The PDK used here is ASAP7 with modified .lib files: the timing, capacitance and power values were changed, while the .lef, .gds and wire RC files are unchanged. All results below are for the modified .lib, and differ from what the original PDK gives.

### config.mk
export PLATFORM = asap7
export DESIGN_NAME = two_by_one_rr_arbiter
export DESIGN_NICKNAME = d
export VERILOG_FILES = /design/src/rtl/two_by_one_rr_arbiter.sv
export SDC_FILE = /design/constraint.sdc
export NUM_CORES = 1
export LEC_CHECK = 0
export ABC_AREA = 1
export BUFFER_PORTS_ARGS = -buffer_cell BUFx2_ASAP7_75t_R
export CAP_MARGIN = 30
export CORE_MARGIN = 1.2
export CORE_UTILIZATION = 33
export CORNER = TC
export CTS_CLUSTER_SIZE = 40
export DETAILED_ROUTE_END_ITERATION = 10
export HOLD_SLACK_MARGIN = 6.0
export SLEW_MARGIN = 20
export SYNTH_ARGS = -nofsm -noshare
export SYNTH_HDL_FRONTEND = slang
export SYNTH_SLANG_ARGS = --single-unit
export TC_NLDM_LIB_FILES = /design/modified/asap7sc7p5t_AO_RVT_TT_nldm_211120.lib /design/modified/asap7sc7p5t_INVBUF_RVT_TT_nldm_220122.lib /design/modified/asap7sc7p5t_OA_RVT_TT_nldm_211120.lib /design/modified/asap7sc7p5t_SIMPLE_RVT_TT_nldm_211120.lib /design/modified/asap7sc7p5t_SEQ_RVT_TT_nldm_220123.lib
### constraint.sdc
# times in ps, capacitances in fF
create_clock -name in_clk -period 360 [get_ports in_clk]
set_input_delay 54 -clock in_clk [delete_from_list [all_inputs] [get_ports in_clk]]
set_output_delay 54 -clock in_clk [all_outputs]
set_load 1 [all_outputs]
### src/rtl/two_by_one_rr_arbiter.sv
// Two-source round-robin arbiter feeding a single-entry valid/ready output register.
// Optional per-source ack counters are enabled by defining TWO_BY_ONE_RR_ARBITER_CNT_EN.
module two_by_one_rr_arbiter #(
   parameter int n = 8
) (
   input  logic         in_clk,
   input  logic         in_rst,
   input  logic [n-1:0] in_inputone,
   input  logic         in_reqone,
   output logic         out_ackone,
   input  logic [n-1:0] in_inputtwo,
   input  logic         in_reqtwo,
   output logic         out_acktwo,
   output logic [n-1:0] out_output,
   output logic         out_valid,
   input  logic         in_ready,
   output logic         out_sel
`ifdef TWO_BY_ONE_RR_ARBITER_CNT_EN
   ,
   output logic [15:0]  out_cntone,
   output logic [15:0]  out_cnttwo
`endif
);

   typedef enum logic {
      ST_EMPTY = 1'b0,
      ST_FULL  = 1'b1
   } state_t;

   state_t         state_r;
   state_t         state_nxt_s;
   logic [n-1:0]   data_r;
   logic           sel_r;
   logic           ptr_r;      // index of the last granted source
   logic           load_s;
   logic           grant_two_s;

`ifdef TWO_BY_ONE_RR_ARBITER_CNT_EN
   logic [15:0]    cnt_one_r;
   logic [15:0]    cnt_two_r;
`endif

   // Load decision and round-robin grant selection.
   always_comb begin
      load_s      = 1'b0;
      grant_two_s = 1'b0;
      if ((in_reqone | in_reqtwo) & ((state_r == ST_EMPTY) | in_ready)) begin
         load_s = 1'b1;
      end else begin
         load_s = 1'b0;
      end
      // On a tie, the source that did not win last time gets the grant.
      if (in_reqone & in_reqtwo) begin
         grant_two_s = ~ptr_r;
      end else if (in_reqtwo) begin
         grant_two_s = 1'b1;
      end else begin
         grant_two_s = 1'b0;
      end
   end

   // Acks are suppressed during reset because the capture is discarded.
   always_comb begin
      out_ackone = 1'b0;
      out_acktwo = 1'b0;
      if (load_s & ~in_rst) begin
         out_ackone = ~grant_two_s;
         out_acktwo = grant_two_s;
      end else begin
         out_ackone = 1'b0;
         out_acktwo = 1'b0;
      end
   end

   // Next-state logic for the holding register occupancy.
   always_comb begin
      state_nxt_s = state_r;
      case (state_r)
         ST_EMPTY: begin
            if (load_s) begin
               state_nxt_s = ST_FULL;
            end else begin
               state_nxt_s = ST_EMPTY;
            end
         end
         ST_FULL: begin
            if (load_s) begin
               state_nxt_s = ST_FULL;
            end else if (in_ready) begin
               state_nxt_s = ST_EMPTY;
            end else begin
               state_nxt_s = ST_FULL;
            end
         end
         default: state_nxt_s = ST_EMPTY;
      endcase
   end

   // State, output data, select and round-robin pointer registers.
   always_ff @(posedge in_clk) begin
      if (in_rst) begin
         state_r <= ST_EMPTY;
         data_r  <= {n{1'b0}};
         sel_r   <= 1'b0;
         ptr_r   <= 1'b1;
      end else begin
         state_r <= state_nxt_s;
         if (load_s) begin
            data_r <= grant_two_s ? in_inputtwo : in_inputone;
            sel_r  <= grant_two_s;
            ptr_r  <= grant_two_s;
         end
      end
   end

`ifdef TWO_BY_ONE_RR_ARBITER_CNT_EN
   // Per-source ack counters, wrapping at 16 bits.
   always_ff @(posedge in_clk) begin
      if (in_rst) begin
         cnt_one_r <= 16'd0;
         cnt_two_r <= 16'd0;
      end else begin
         if (out_ackone) begin
            cnt_one_r <= cnt_one_r + 16'd1;
         end
         if (out_acktwo) begin
            cnt_two_r <= cnt_two_r + 16'd1;
         end
      end
   end

   assign out_cntone = cnt_one_r;
   assign out_cnttwo = cnt_two_r;
`endif

   assign out_output = data_r;
   assign out_valid  = (state_r == ST_FULL);
   assign out_sel    = sel_r;

endmodule

### asap7_excerpts/config.mk
# Excerpt of asap7/config.mk
# A value set with ?= is a default, which the design's own settings replace.
export DONT_USE_CELLS          = *x1p*_ASAP7* *xp*_ASAP7*
export DONT_USE_CELLS          += SDF* ICG*
export MIN_ROUTING_LAYER       ?= M2
export MIN_CLK_ROUTING_LAYER   ?= M4
export MAX_ROUTING_LAYER       ?= M7
### asap7_excerpts/tech.lef
# Excerpt of asap7/lef/asap7_tech_1x_201209.lef
LAYER M1
  TYPE ROUTING ;
  DIRECTION VERTICAL ;
  PITCH 0.036 ;
  WIDTH 0.018 ;
END M1
LAYER M2
  TYPE ROUTING ;
  DIRECTION HORIZONTAL ;
  WIDTH 0.018 ;
  PITCH 0.045 0.036 ;
END M2
LAYER M3
  TYPE ROUTING ;
  DIRECTION VERTICAL ;
  PITCH 0.036 ;
  WIDTH 0.018 ;
END M3
LAYER M4
  TYPE ROUTING ;
  DIRECTION HORIZONTAL ;
  PITCH 0.048 ;
  WIDTH 0.024 ;
END M4
LAYER M5
  TYPE ROUTING ;
  DIRECTION VERTICAL ;
  PITCH 0.048 ;
  WIDTH 0.024 ;
END M5
LAYER M6
  TYPE ROUTING ;
  DIRECTION HORIZONTAL ;
  PITCH 0.064 ;
  WIDTH 0.032 ;
END M6
LAYER M7
  TYPE ROUTING ;
  DIRECTION VERTICAL ;
  PITCH 0.064 ;
  WIDTH 0.032 ;
  TYPE ROUTING ;
  DIRECTION VERTICAL ;
END M7
# Excerpt of asap7/lef/asap7sc7p5t_28_R_1x_220121a.lef
SITE asap7sc7p5t
  CLASS CORE ;
  SIZE 0.054 BY 0.270 ;
END asap7sc7p5t
### asap7_excerpts/setRC.tcl
# Excerpt of asap7/setRC.tcl
# Resistance in kohm and capacitance in fF, per um of wire. Final timing uses extracted values instead.
set_layer_rc -layer M2 -resistance 4.62311E-02 -capacitance 1.84542E-01
set_layer_rc -layer M3 -resistance 3.63251E-02 -capacitance 1.53955E-01
set_layer_rc -layer M4 -resistance 2.03083E-02 -capacitance 1.89434E-01
set_layer_rc -layer M5 -resistance 1.93005E-02 -capacitance 1.71593E-01
set_layer_rc -layer M6 -resistance 1.18619E-02 -capacitance 1.76146E-01
set_layer_rc -layer M7 -resistance 1.25311E-02 -capacitance 1.47030E-01
set_wire_rc -signal -resistance 3.23151E-02 -capacitance 1.73323E-01
set_wire_rc -clock -resistance 5.13971E-02 -capacitance 1.44549E-01
### asap7_excerpts/modified/cells.lib
/* modified .lib: these are not the original PDK's values */
/* Excerpt of the modified library that the flow read. It holds, for a selection of cell families,
   the type with the most total area after synthesis. Some cells of the worst setup path after
   synthesis are included. Some of that path's arcs have their delay table, with only the index
   points near the path's slews and loads. The other tables are samples, cut to their first index
   points. All files have the units and conditions of the first. Other cells, attributes and tables
   are omitted. */
/* /design/modified/asap7sc7p5t_AO_RVT_TT_nldm_211120.lib (modified) */
library (asap7sc7p5t_AO_RVT_TT_nldm_211120) {
  delay_model : table_lookup;
  capacitive_load_unit (1,ff);
  leakage_power_unit : "1pW";
  time_unit : "1ps";
  voltage_unit : "1V";
  nom_voltage : 0.7;
  lu_table_template (delay_template_7x7_x1) {
    variable_1 : input_net_transition;
    variable_2 : total_output_net_capacitance;
  }
  power_lut_template (power_template_7x7_x1) {
    variable_1 : input_transition_time;
    variable_2 : total_output_net_capacitance;
  }
  cell (AOI21x1_ASAP7_75t_R) {
    area : 0.11664;
    leakage_power () {
      value : 153.62;
    }
    pin (Y) {
      direction : output;
      function : "(!A1 * !B) + (!A2 * !B)";
      timing () {
        related_pin : "A1";
        timing_sense : negative_unate;
        timing_type : combinational;
        cell_rise (delay_template_7x7_x1) {
          index_1 ("5, 10");
          index_2 ("0.36, 0.72, 1.44");
          values ( \
            "12.336, 14.643, 19.0758", \
            "14.2189, 16.504, 20.9634" \
          );
        }
      }
      internal_power () {
        related_pin : "B";
        when : "(!A1 * !A2)";
        rise_power (power_template_7x7_x1) {
          index_1 ("5, 10");
          index_2 ("0.36, 0.72, 1.44");
          values ( \
            "0.279023, 0.283364, 0.288662", \
            "0.272703, 0.278103, 0.282988" \
          );
        }
      }
    }
    pin (A1) {
      direction : input;
      capacitance : 1.07914;
      rise_capacitance : 1.06587;
      fall_capacitance : 1.07914;
    }
    pin (A2) {
      direction : input;
      capacitance : 0.93439;
      rise_capacitance : 0.93439;
      fall_capacitance : 0.933591;
    }
    pin (B) {
      direction : input;
      capacitance : 1.10034;
      rise_capacitance : 1.10034;
      fall_capacitance : 1.09843;
    }
  }
}
/* /design/modified/asap7sc7p5t_INVBUF_RVT_TT_nldm_220122.lib (modified) */
library (asap7sc7p5t_INVBUF_RVT_TT_nldm_211120) {
  lu_table_template (delay_template_7x7_x1) {
    variable_1 : input_net_transition;
    variable_2 : total_output_net_capacitance;
  }
  cell (BUFx6f_ASAP7_75t_R) {
    area : 0.1458;
    leakage_power () {
      value : 757.153;
    }
    pin (Y) {
      direction : output;
      function : "A";
      timing () {
        related_pin : "A";
        timing_sense : positive_unate;
        timing_type : combinational;
        cell_fall (delay_template_7x7_x1) {
          index_1 ("20, 40");
          index_2 ("5.76, 11.52");
          values ( \
            "33.8096, 39.2352", \
            "42.6273, 48.2414" \
          );
        }
      }
    }
    pin (A) {
      direction : input;
      capacitance : 1.25098;
      rise_capacitance : 1.24976;
      fall_capacitance : 1.25098;
    }
  }
  cell (INVx1_ASAP7_75t_R) {
    area : 0.04374;
    leakage_power () {
      value : 50.6472;
    }
    pin (Y) {
      direction : output;
      function : "!A";
      timing () {
        related_pin : "A";
        timing_sense : negative_unate;
        timing_type : combinational;
        cell_rise (delay_template_7x7_x1) {
          index_1 ("5, 10");
          index_2 ("0.72, 1.44, 2.88");
          values ( \
            "9.53187, 13.5809, 21.4942", \
            "12.0051, 16.0299, 23.8918" \
          );
        }
      }
    }
    pin (A) {
      direction : input;
      capacitance : 0.619928;
      rise_capacitance : 0.619928;
      fall_capacitance : 0.619647;
    }
  }
}
/* /design/modified/asap7sc7p5t_OA_RVT_TT_nldm_211120.lib (modified) */
library (asap7sc7p5t_OA_RVT_TT_nldm_211120) {
  lu_table_template (delay_template_7x7_x1) {
    variable_1 : input_net_transition;
    variable_2 : total_output_net_capacitance;
  }
  power_lut_template (power_template_7x7_x1) {
    variable_1 : input_transition_time;
    variable_2 : total_output_net_capacitance;
  }
  cell (OAI21x1_ASAP7_75t_R) {
    area : 0.11664;
    leakage_power () {
      value : 204.524;
    }
    pin (Y) {
      direction : output;
      function : "(!A1 * !A2) + (!B)";
      timing () {
        related_pin : "A1";
        timing_sense : negative_unate;
        timing_type : combinational;
        cell_rise (delay_template_7x7_x1) {
          index_1 ("20, 40");
          index_2 ("2.88, 5.76, 11.52");
          values ( \
            "21.1235, 31.0355, 50.8311", \
            "26.9599, 37.1152, 56.7324" \
          );
        }
      }
      internal_power () {
        related_pin : "B";
        when : "(!A1 * A2)";
        rise_power (power_template_7x7_x1) {
          index_1 ("5, 10, 20");
          index_2 ("0.72, 1.44, 2.88");
          values ( \
            "0.540625, 0.546432, 0.555762", \
            "0.524878, 0.535394, 0.539217", \
            "0.518035, 0.521108, 0.533232" \
          );
        }
      }
    }
    pin (A1) {
      direction : input;
      capacitance : 1.41275;
      rise_capacitance : 1.41275;
      fall_capacitance : 1.39325;
    }
    pin (A2) {
      direction : input;
      capacitance : 1.20967;
      rise_capacitance : 1.20967;
      fall_capacitance : 1.20958;
    }
    pin (B) {
      direction : input;
      capacitance : 1.58838;
      rise_capacitance : 1.58566;
      fall_capacitance : 1.58838;
    }
  }
}
/* /design/modified/asap7sc7p5t_SIMPLE_RVT_TT_nldm_211120.lib (modified) */
library (asap7sc7p5t_SIMPLE_RVT_TT_nldm_211120) {
  lu_table_template (delay_template_7x7_x1) {
    variable_1 : input_net_transition;
    variable_2 : total_output_net_capacitance;
  }
  cell (AND2x4_ASAP7_75t_R) {
    area : 0.1458;
    leakage_power () {
      value : 401.428;
    }
    pin (Y) {
      direction : output;
      function : "(A * B)";
      timing () {
        related_pin : "B";
        timing_sense : positive_unate;
        timing_type : combinational;
        cell_fall (delay_template_7x7_x1) {
          index_1 ("20, 40");
          index_2 ("2.88, 5.76, 11.52");
          values ( \
            "35.6138, 40.2326, 47.9573", \
            "45.1652, 49.8797, 57.9191" \
          );
        }
      }
    }
    pin (A) {
      direction : input;
      capacitance : 1.15579;
      rise_capacitance : 1.15579;
      fall_capacitance : 1.13016;
    }
    pin (B) {
      direction : input;
      capacitance : 1.11465;
      rise_capacitance : 1.11356;
      fall_capacitance : 1.11465;
    }
  }
  cell (NOR2x1_ASAP7_75t_R) {
    area : 0.08748;
    leakage_power () {
      value : 81.2422;
    }
    pin (Y) {
      direction : output;
      function : "(!A * !B)";
    }
    pin (A) {
      direction : input;
      capacitance : 1.26171;
      rise_capacitance : 1.21432;
      fall_capacitance : 1.26171;
    }
    pin (B) {
      direction : input;
      capacitance : 1.28165;
      rise_capacitance : 1.28165;
      fall_capacitance : 1.27853;
    }
  }
  cell (NOR2x2_ASAP7_75t_R) {
    area : 0.1458;
    pin (Y) {
      direction : output;
      function : "(!A * !B)";
      timing () {
        related_pin : "B";
        timing_sense : negative_unate;
        timing_type : combinational;
        cell_fall (delay_template_7x7_x1) {
          index_1 ("20, 40, 80");
          index_2 ("1.44, 2.88, 5.76");
          values ( \
            "15.8171, 20.0263, 26.8222", \
            "20.6603, 26.4536, 35.2994", \
            "27.2773, 35.0334, 47.2803" \
          );
        }
      }
    }
    pin (A) {
      direction : input;
      capacitance : 2.4328;
      rise_capacitance : 2.34693;
      fall_capacitance : 2.4328;
    }
    pin (B) {
      direction : input;
      capacitance : 2.58405;
      rise_capacitance : 2.58405;
      fall_capacitance : 2.57484;
    }
  }
  cell (OR2x4_ASAP7_75t_R) {
    area : 0.11664;
    leakage_power () {
      value : 448.221;
    }
    pin (Y) {
      direction : output;
      function : "(A) + (B)";
      timing () {
        related_pin : "A";
        timing_sense : positive_unate;
        timing_type : combinational;
        cell_rise (delay_template_7x7_x1) {
          index_1 ("5, 10, 20");
          index_2 ("2.88, 5.76");
          values ( \
            "28.8799, 33.3206", \
            "30.8364, 35.3037", \
            "34.9338, 39.3732" \
          );
        }
      }
    }
    pin (A) {
      direction : input;
      capacitance : 0.58629;
      rise_capacitance : 0.572127;
      fall_capacitance : 0.58629;
    }
    pin (B) {
      direction : input;
      capacitance : 0.603145;
      rise_capacitance : 0.603145;
      fall_capacitance : 0.602895;
    }
  }
}
/* /design/modified/asap7sc7p5t_SEQ_RVT_TT_nldm_220123.lib (modified) */
library (asap7sc7p5t_SEQ_RVT_TT_nldm_220123) {
  lu_table_template (delay_template_7x7) {
    variable_1 : input_net_transition;
    variable_2 : total_output_net_capacitance;
  }
  power_lut_template (passive_power_template_7x1) {
    variable_1 : input_transition_time;
  }
  cell (DFFHQNx1_ASAP7_75t_R) {
    area : 0.2916;
    leakage_power () {
      value : 379.066;
    }
    pin (QN) {
      direction : output;
      function : "IQN";
      timing () {
        related_pin : "CLK";
        timing_sense : non_unate;
        timing_type : rising_edge;
        cell_fall (delay_template_7x7) {
          index_1 ("5, 10, 20");
          index_2 ("0.72, 1.44");
          values ( \
            "56.7456, 63.2864", \
            "58.9191, 65.4581", \
            "63.0084, 69.5493" \
          );
        }
      }
    }
    pin (CLK) {
      direction : input;
      capacitance : 0.697862;
      rise_capacitance : 0.697466;
      fall_capacitance : 0.697862;
      internal_power () {
        when : "(!D * !QN)";
        fall_power (passive_power_template_7x1) {
          index_1 ("5, 10");
          values ( \
            "0.533668, 0.530477" \
          );
        }
      }
    }
    pin (D) {
      direction : input;
      capacitance : 0.821468;
      rise_capacitance : 0.821468;
      fall_capacitance : 0.816888;
    }
    ff (IQN,IQNN) {
      clocked_on : "CLK";
      next_state : "!D";
    }
  }
}
(results with the modified .lib)
# After elaboration in Yosys (flattened, before gate mapping)

Cells that the tools add are included.
W data, S select, Z words.

Bits in registers: 11
Latch bits: 0
Bits in writable memories: 0
ROM bits: 0
Input bits: 21
Output and inout port bits: 12
Word-level logic and storage cells: 23
Memories: 0

Add/subtract/negate cells: 0
Multiply operators: 0
Div/mod/pow operators: 0
$lt $le $gt $ge: 0
Equality and inequality tests: 0
Shift-type cells: 0
Multiplexer cells: 10
Bitwise gates (word level): 9
Reduce and logical (&&, ||, !) cells: 0

Operators by type and width:

| operator      | count |
|---|---|
| $mux W1       | 8 |
| $mux W8       | 1 |
| $not A1 Y1    | 4 |
| $and A1 B1 Y1 | 3 |
| $or A1 B1 Y1  | 2 |
| $pmux W1 S2   | 1 |

# Logic depth before layout (Yosys ltp)

Depth in word-level cells: 6
Mapped depth: 5
Depth with buffers taken out: 5

# Least setup slack after synthesis

Ideal clock, no wire load.

Path type: register to output
From: register ptr_r
To: output port out_acktwo
Arrival: 199.7 ps
Data required time: 306.0 ps
Path slack: 106.3 ps
Stages on the path, launching flop included: 5
Buffers on the path: 1
Cells stage by stage: DFFHQNx1 -> BUFx6f -> OAI21x1 -> NOR2x2 -> AND2x4

Cells in the longest elaborated chain, start to end: 3

RTL lines:

| element                  | line | text |
|---|---|---|
| start: declaration       | 34   | `logic ptr_r;` |
| start signal: assignment | 111  | `ptr_r <= grant_two_s;` |
| $not A1 Y1               | 54   | `grant_two_s = ~ptr_r;` |
| $mux W1                  | 53   | `if (in_reqone & in_reqtwo) begin` |
| $mux W1                  | 66   | `if (load_s & ~in_rst) begin` |
| end: declaration         | 13   | `output logic out_acktwo,` |

Every way passes these cells.

# Worst setup path in the final report

From: register state_r, in the netlist out_valid
To: output port out_acktwo

Cells in the longest elaborated chain, start to end: 6

RTL lines:

| element                  | line | text |
|---|---|---|
| start: declaration       | 30   | `state_t state_r;` |
| start signal: assignment | 107  | `state_r <= state_nxt_s;` |
| $not A1 Y1               | n/a  |  |
| $or A1 B1 Y1             | 47   | `if ((in_reqone \| in_reqtwo) & ((state_r == ST_EMPTY) \| in_ready)) begin` |
| $and A1 B1 Y1            | 47   |  |
| $mux W1                  | 47   |  |
| $and A1 B1 Y1            | 66   |  |
| $mux W1                  | 66   |  |

Every way passes these cells.

# The excerpt's cells in the synthesized netlist

Instances and area:

| cell type       | count | area (sq um) |
|---|---|---|
| DFFHQNx1        | 11    | 3.208 |
| OAI21x1         | 10    | 1.166 |
| AOI21x1         | 8     | 0.933 |
| INVx1           | 19    | 0.831 |
| BUFx6f          | 3     | 0.437 |
| NOR2x1          | 2     | 0.175 |
| AND2x4          | 1     | 0.146 |
| NOR2x2          | 1     | 0.146 |
| OR2x4           | 1     | 0.117 |
| other types (8) | 25    | 2.726 |
| all cells       | 81    | 9.885 |

# Slew, load and delay along the worst setup path after synthesis

Ideal clock, no wire load.

Path type: register to output
Launch clock arrival: 0.0 ps

Arcs:

| cell type | pins      | edge in and out | input slew (ps) | load capacitance (fF) | cell delay (ps) |
|---|---|---|---|---|---|
| DFFHQNx1  | CLK -> QN | rise -> fall    | 0.0             | 1.25                  | 59.4 |
| BUFx6f    | A -> Y    | fall -> fall    | 29.1            | 8.04                  | 40.0 |
| OAI21x1   | A1 -> Y   | fall -> rise    | 20.6            | 7.39                  | 36.8 |
| NOR2x2    | B -> Y    | rise -> fall    | 62.6            | 1.86                  | 26.4 |
| AND2x4    | B -> Y    | fall -> fall    | 29.4            | 1.00                  | 37.0 |

Arrival: 199.7 ps
Data required time: 306.0 ps
Path slack: 106.3 ps

(results with the modified .lib)
==> results.tsv <==
metric	value	unit
fmax	2960	MHz
status	completed	
grt_first_pass_wirelength	360	um
layout.nets	138	
track_usage	4.54	%
ys_warn_count	1	
rsz0062_at_grt	false	
synthArstFlopShare	0	%
wl_m3	81	um
firstDrtPassIters	2	
path_clk_slew	40	ps
p_total	111	uW
grt_pass1_vias	846	
critPathTopFamily	simple AND/OR/NAND/NOR gates	
route.m4.wl	31	um
finalCriticalPeriod	338	ps
cts_max_level	1	
final_max_slew_viol_count	0	
max_slew_margin	73.1	%
core	27.7	um2
hold_buffers	0	
clk_latency	63	ps
wire_per_inst	1.35	um
wl_m2	81	um
ys.flop_type	DFFHQNx1	
clockBufferDepth	2	
synthCells	81	
wirelength	208	um
die_area	62.0	um2
critical_path.max_fanout	3	
dpl.hpwl	164	um
antennaDiodeCount	0	
io_buffers	32	
required	306	ps
place.gp.congestion	0.454	
power.leakage	16.7	nW
syn-num-nets	102	
routed_via_density	5.25	
synth_cell_type_count	17	
ctsResizeCount	0	
cts_buffers	3	
drtIter0Drc	34	
num_io_pins	33	
finalCritPeriodShare	93.8	%
initial_utilization	35.7	%
postRouteAntennaNets	0	
rows	19	
skew	3.91	ps
die_h	7.87	um
cts_sinks	11	
ys_seq_elements	11	
finalCoreUtilization	48.4	%
worstMarginPinSlew	86.0	ps
start_kind	flop	
clockRootBuffer	BUFx2	
grt_max_degree	13	
critPathCaptureType	primary output	
ir_drop	3.85	mV
finalSetupViolations	0	
drive_above_1_share	55.2	%
holdCritPathClass	in -> reg	
critPathMaxStageDelay	81	ps
slowest_stage	DFFHQNx1	
grt-ovfl-total	0	
drc	0	
cts_tree	done	
avgSynthCellArea	0.122	um2
maxCapViolations	0	
critPathBufInv	1	
finalHoldViolCount	0	
worst_ep_arrival_time	284	ps
ys_seq_area_share	32.4	%
tns	0	ps
area_growth	35.5	%
powerDensity	8310	nW/um2
fp.dieW	7.87	um
vias	809	
crit_type	reg -> out	
netlist_area	9.89	um2
worstPathCellList	NOR2x1 > NOR2x2 > AND2x4 > BUFx2	
==> power by group <==
group          switching (mW)  internal [mW]
Sequential            0.00243         0.0370
Clock                  0.0158         0.0185
Combinational          0.0167         0.0209
Total                  0.0349         0.0764
==> synth_stat cells (2+ instances only) <==
master | instances | area, um2
OA211x2 | 8 | 0.933
INVx1 | 19 | 0.831
NOR2x1 | 2 | 0.175
BUFx6f | 3 | 0.437
OAI21x1 | 10 | 1.17
AOI21x1 | 8 | 0.933
DFFHQNx1 | 11 | 3.21
OA21x2 | 11 | 1.12
==> layout make-up <==
type                    count  area [um2]
clock buffers               4       0.335
multi-input cells          45        5.12
inverters                  21        1.04
well taps                  38        1.11
flip-flops and latches     11        3.21
repair buffers             35        2.60
fillers                   162        14.3
==> worst register-to-register path, stage delays in order, from the launching register on <==
cell      delay (ps)
DFFHQNx1          81
BUFx3             43
OA22x2            26
BUFx3             52
NOR2x1            26
OA21x2            24
==> repair_timing <==
item                                   CTS  global route
setup endpoints to repair                2             0
endpoints found under the hold margin    0             0
setup buffers                            2             0
==> state kept, by name (all words and copies together) (netlist names) <==
signal      flops
out_output      8
out_sel         1
out_valid       1
ptr_r           1
==> logic make-up (layout without fill, tap and decap cells) <==
kind of cell,Yosys count,count (layout),synth area share [%]
flops,11,11,32.4
buf+inv,25,60,15.8
simple gates,6,6,6.78
compound gates,39,39,45.0
==> per-layer routing <==
metal	up-vias	track usage, %	share of wire [%]
M7	-	0	0
M6	0	0	0
M5	0	1.98	6.7
M4	16	2.89	15
M3	43	7.65	39
M2	413	9.99	39
M1	337	-	-
==> path summary, 6_finish.rpt <==
path / from / to / slack, ps / cells past startpoint
worst min register to register: out_output[3] / out_output[3] / 86 / 2
worst max register to register: out_valid / out_sel / 95 / 5
worst min-delay path: in_inputone[5] / out_output[5] / 29 / 4
worst max-delay path: out_valid / out_acktwo / 22 / 4
==> layout by cell type (no fill, tap or decap) <==
| master | instances |
|---|---|
| OA211x2 | 8 |
| NOR2x1 | 2 |
| BUFx5 | 1 |
| INVx6 | 1 |
| DFFHQNx1 | 11 |
| OA22x2 | 1 |
| AND2x4 | 1 |
| OAI21x1 | 10 |
| BUFx2 | 35 |
| OA21x2 | 11 |
| BUFx3 | 3 |
| AOI21x1 | 8 |
| OAI22x1 | 1 |
| NOR2x2 | 1 |
| AND3x1 | 1 |
| OR2x4 | 1 |
| INVx1 | 19 |
| INVx4 | 1 |
==> metrics by stage <==
stage	instance area (um2)	hold slack, ps	worst slack (ps)	cells
2_1_floorplan	9.89	79.6	106	81
5_1_grt	13.4	26.7	10.4	154
4_1_cts	13.4	28.1	20.7	154
3_5_place_dp	12.9	89.6	57.0	148
3_3_place_gp	12.9	88.7	58.2	148
6_report	13.4	28.9	22.2	154
(Power assumes the default switching activity.)
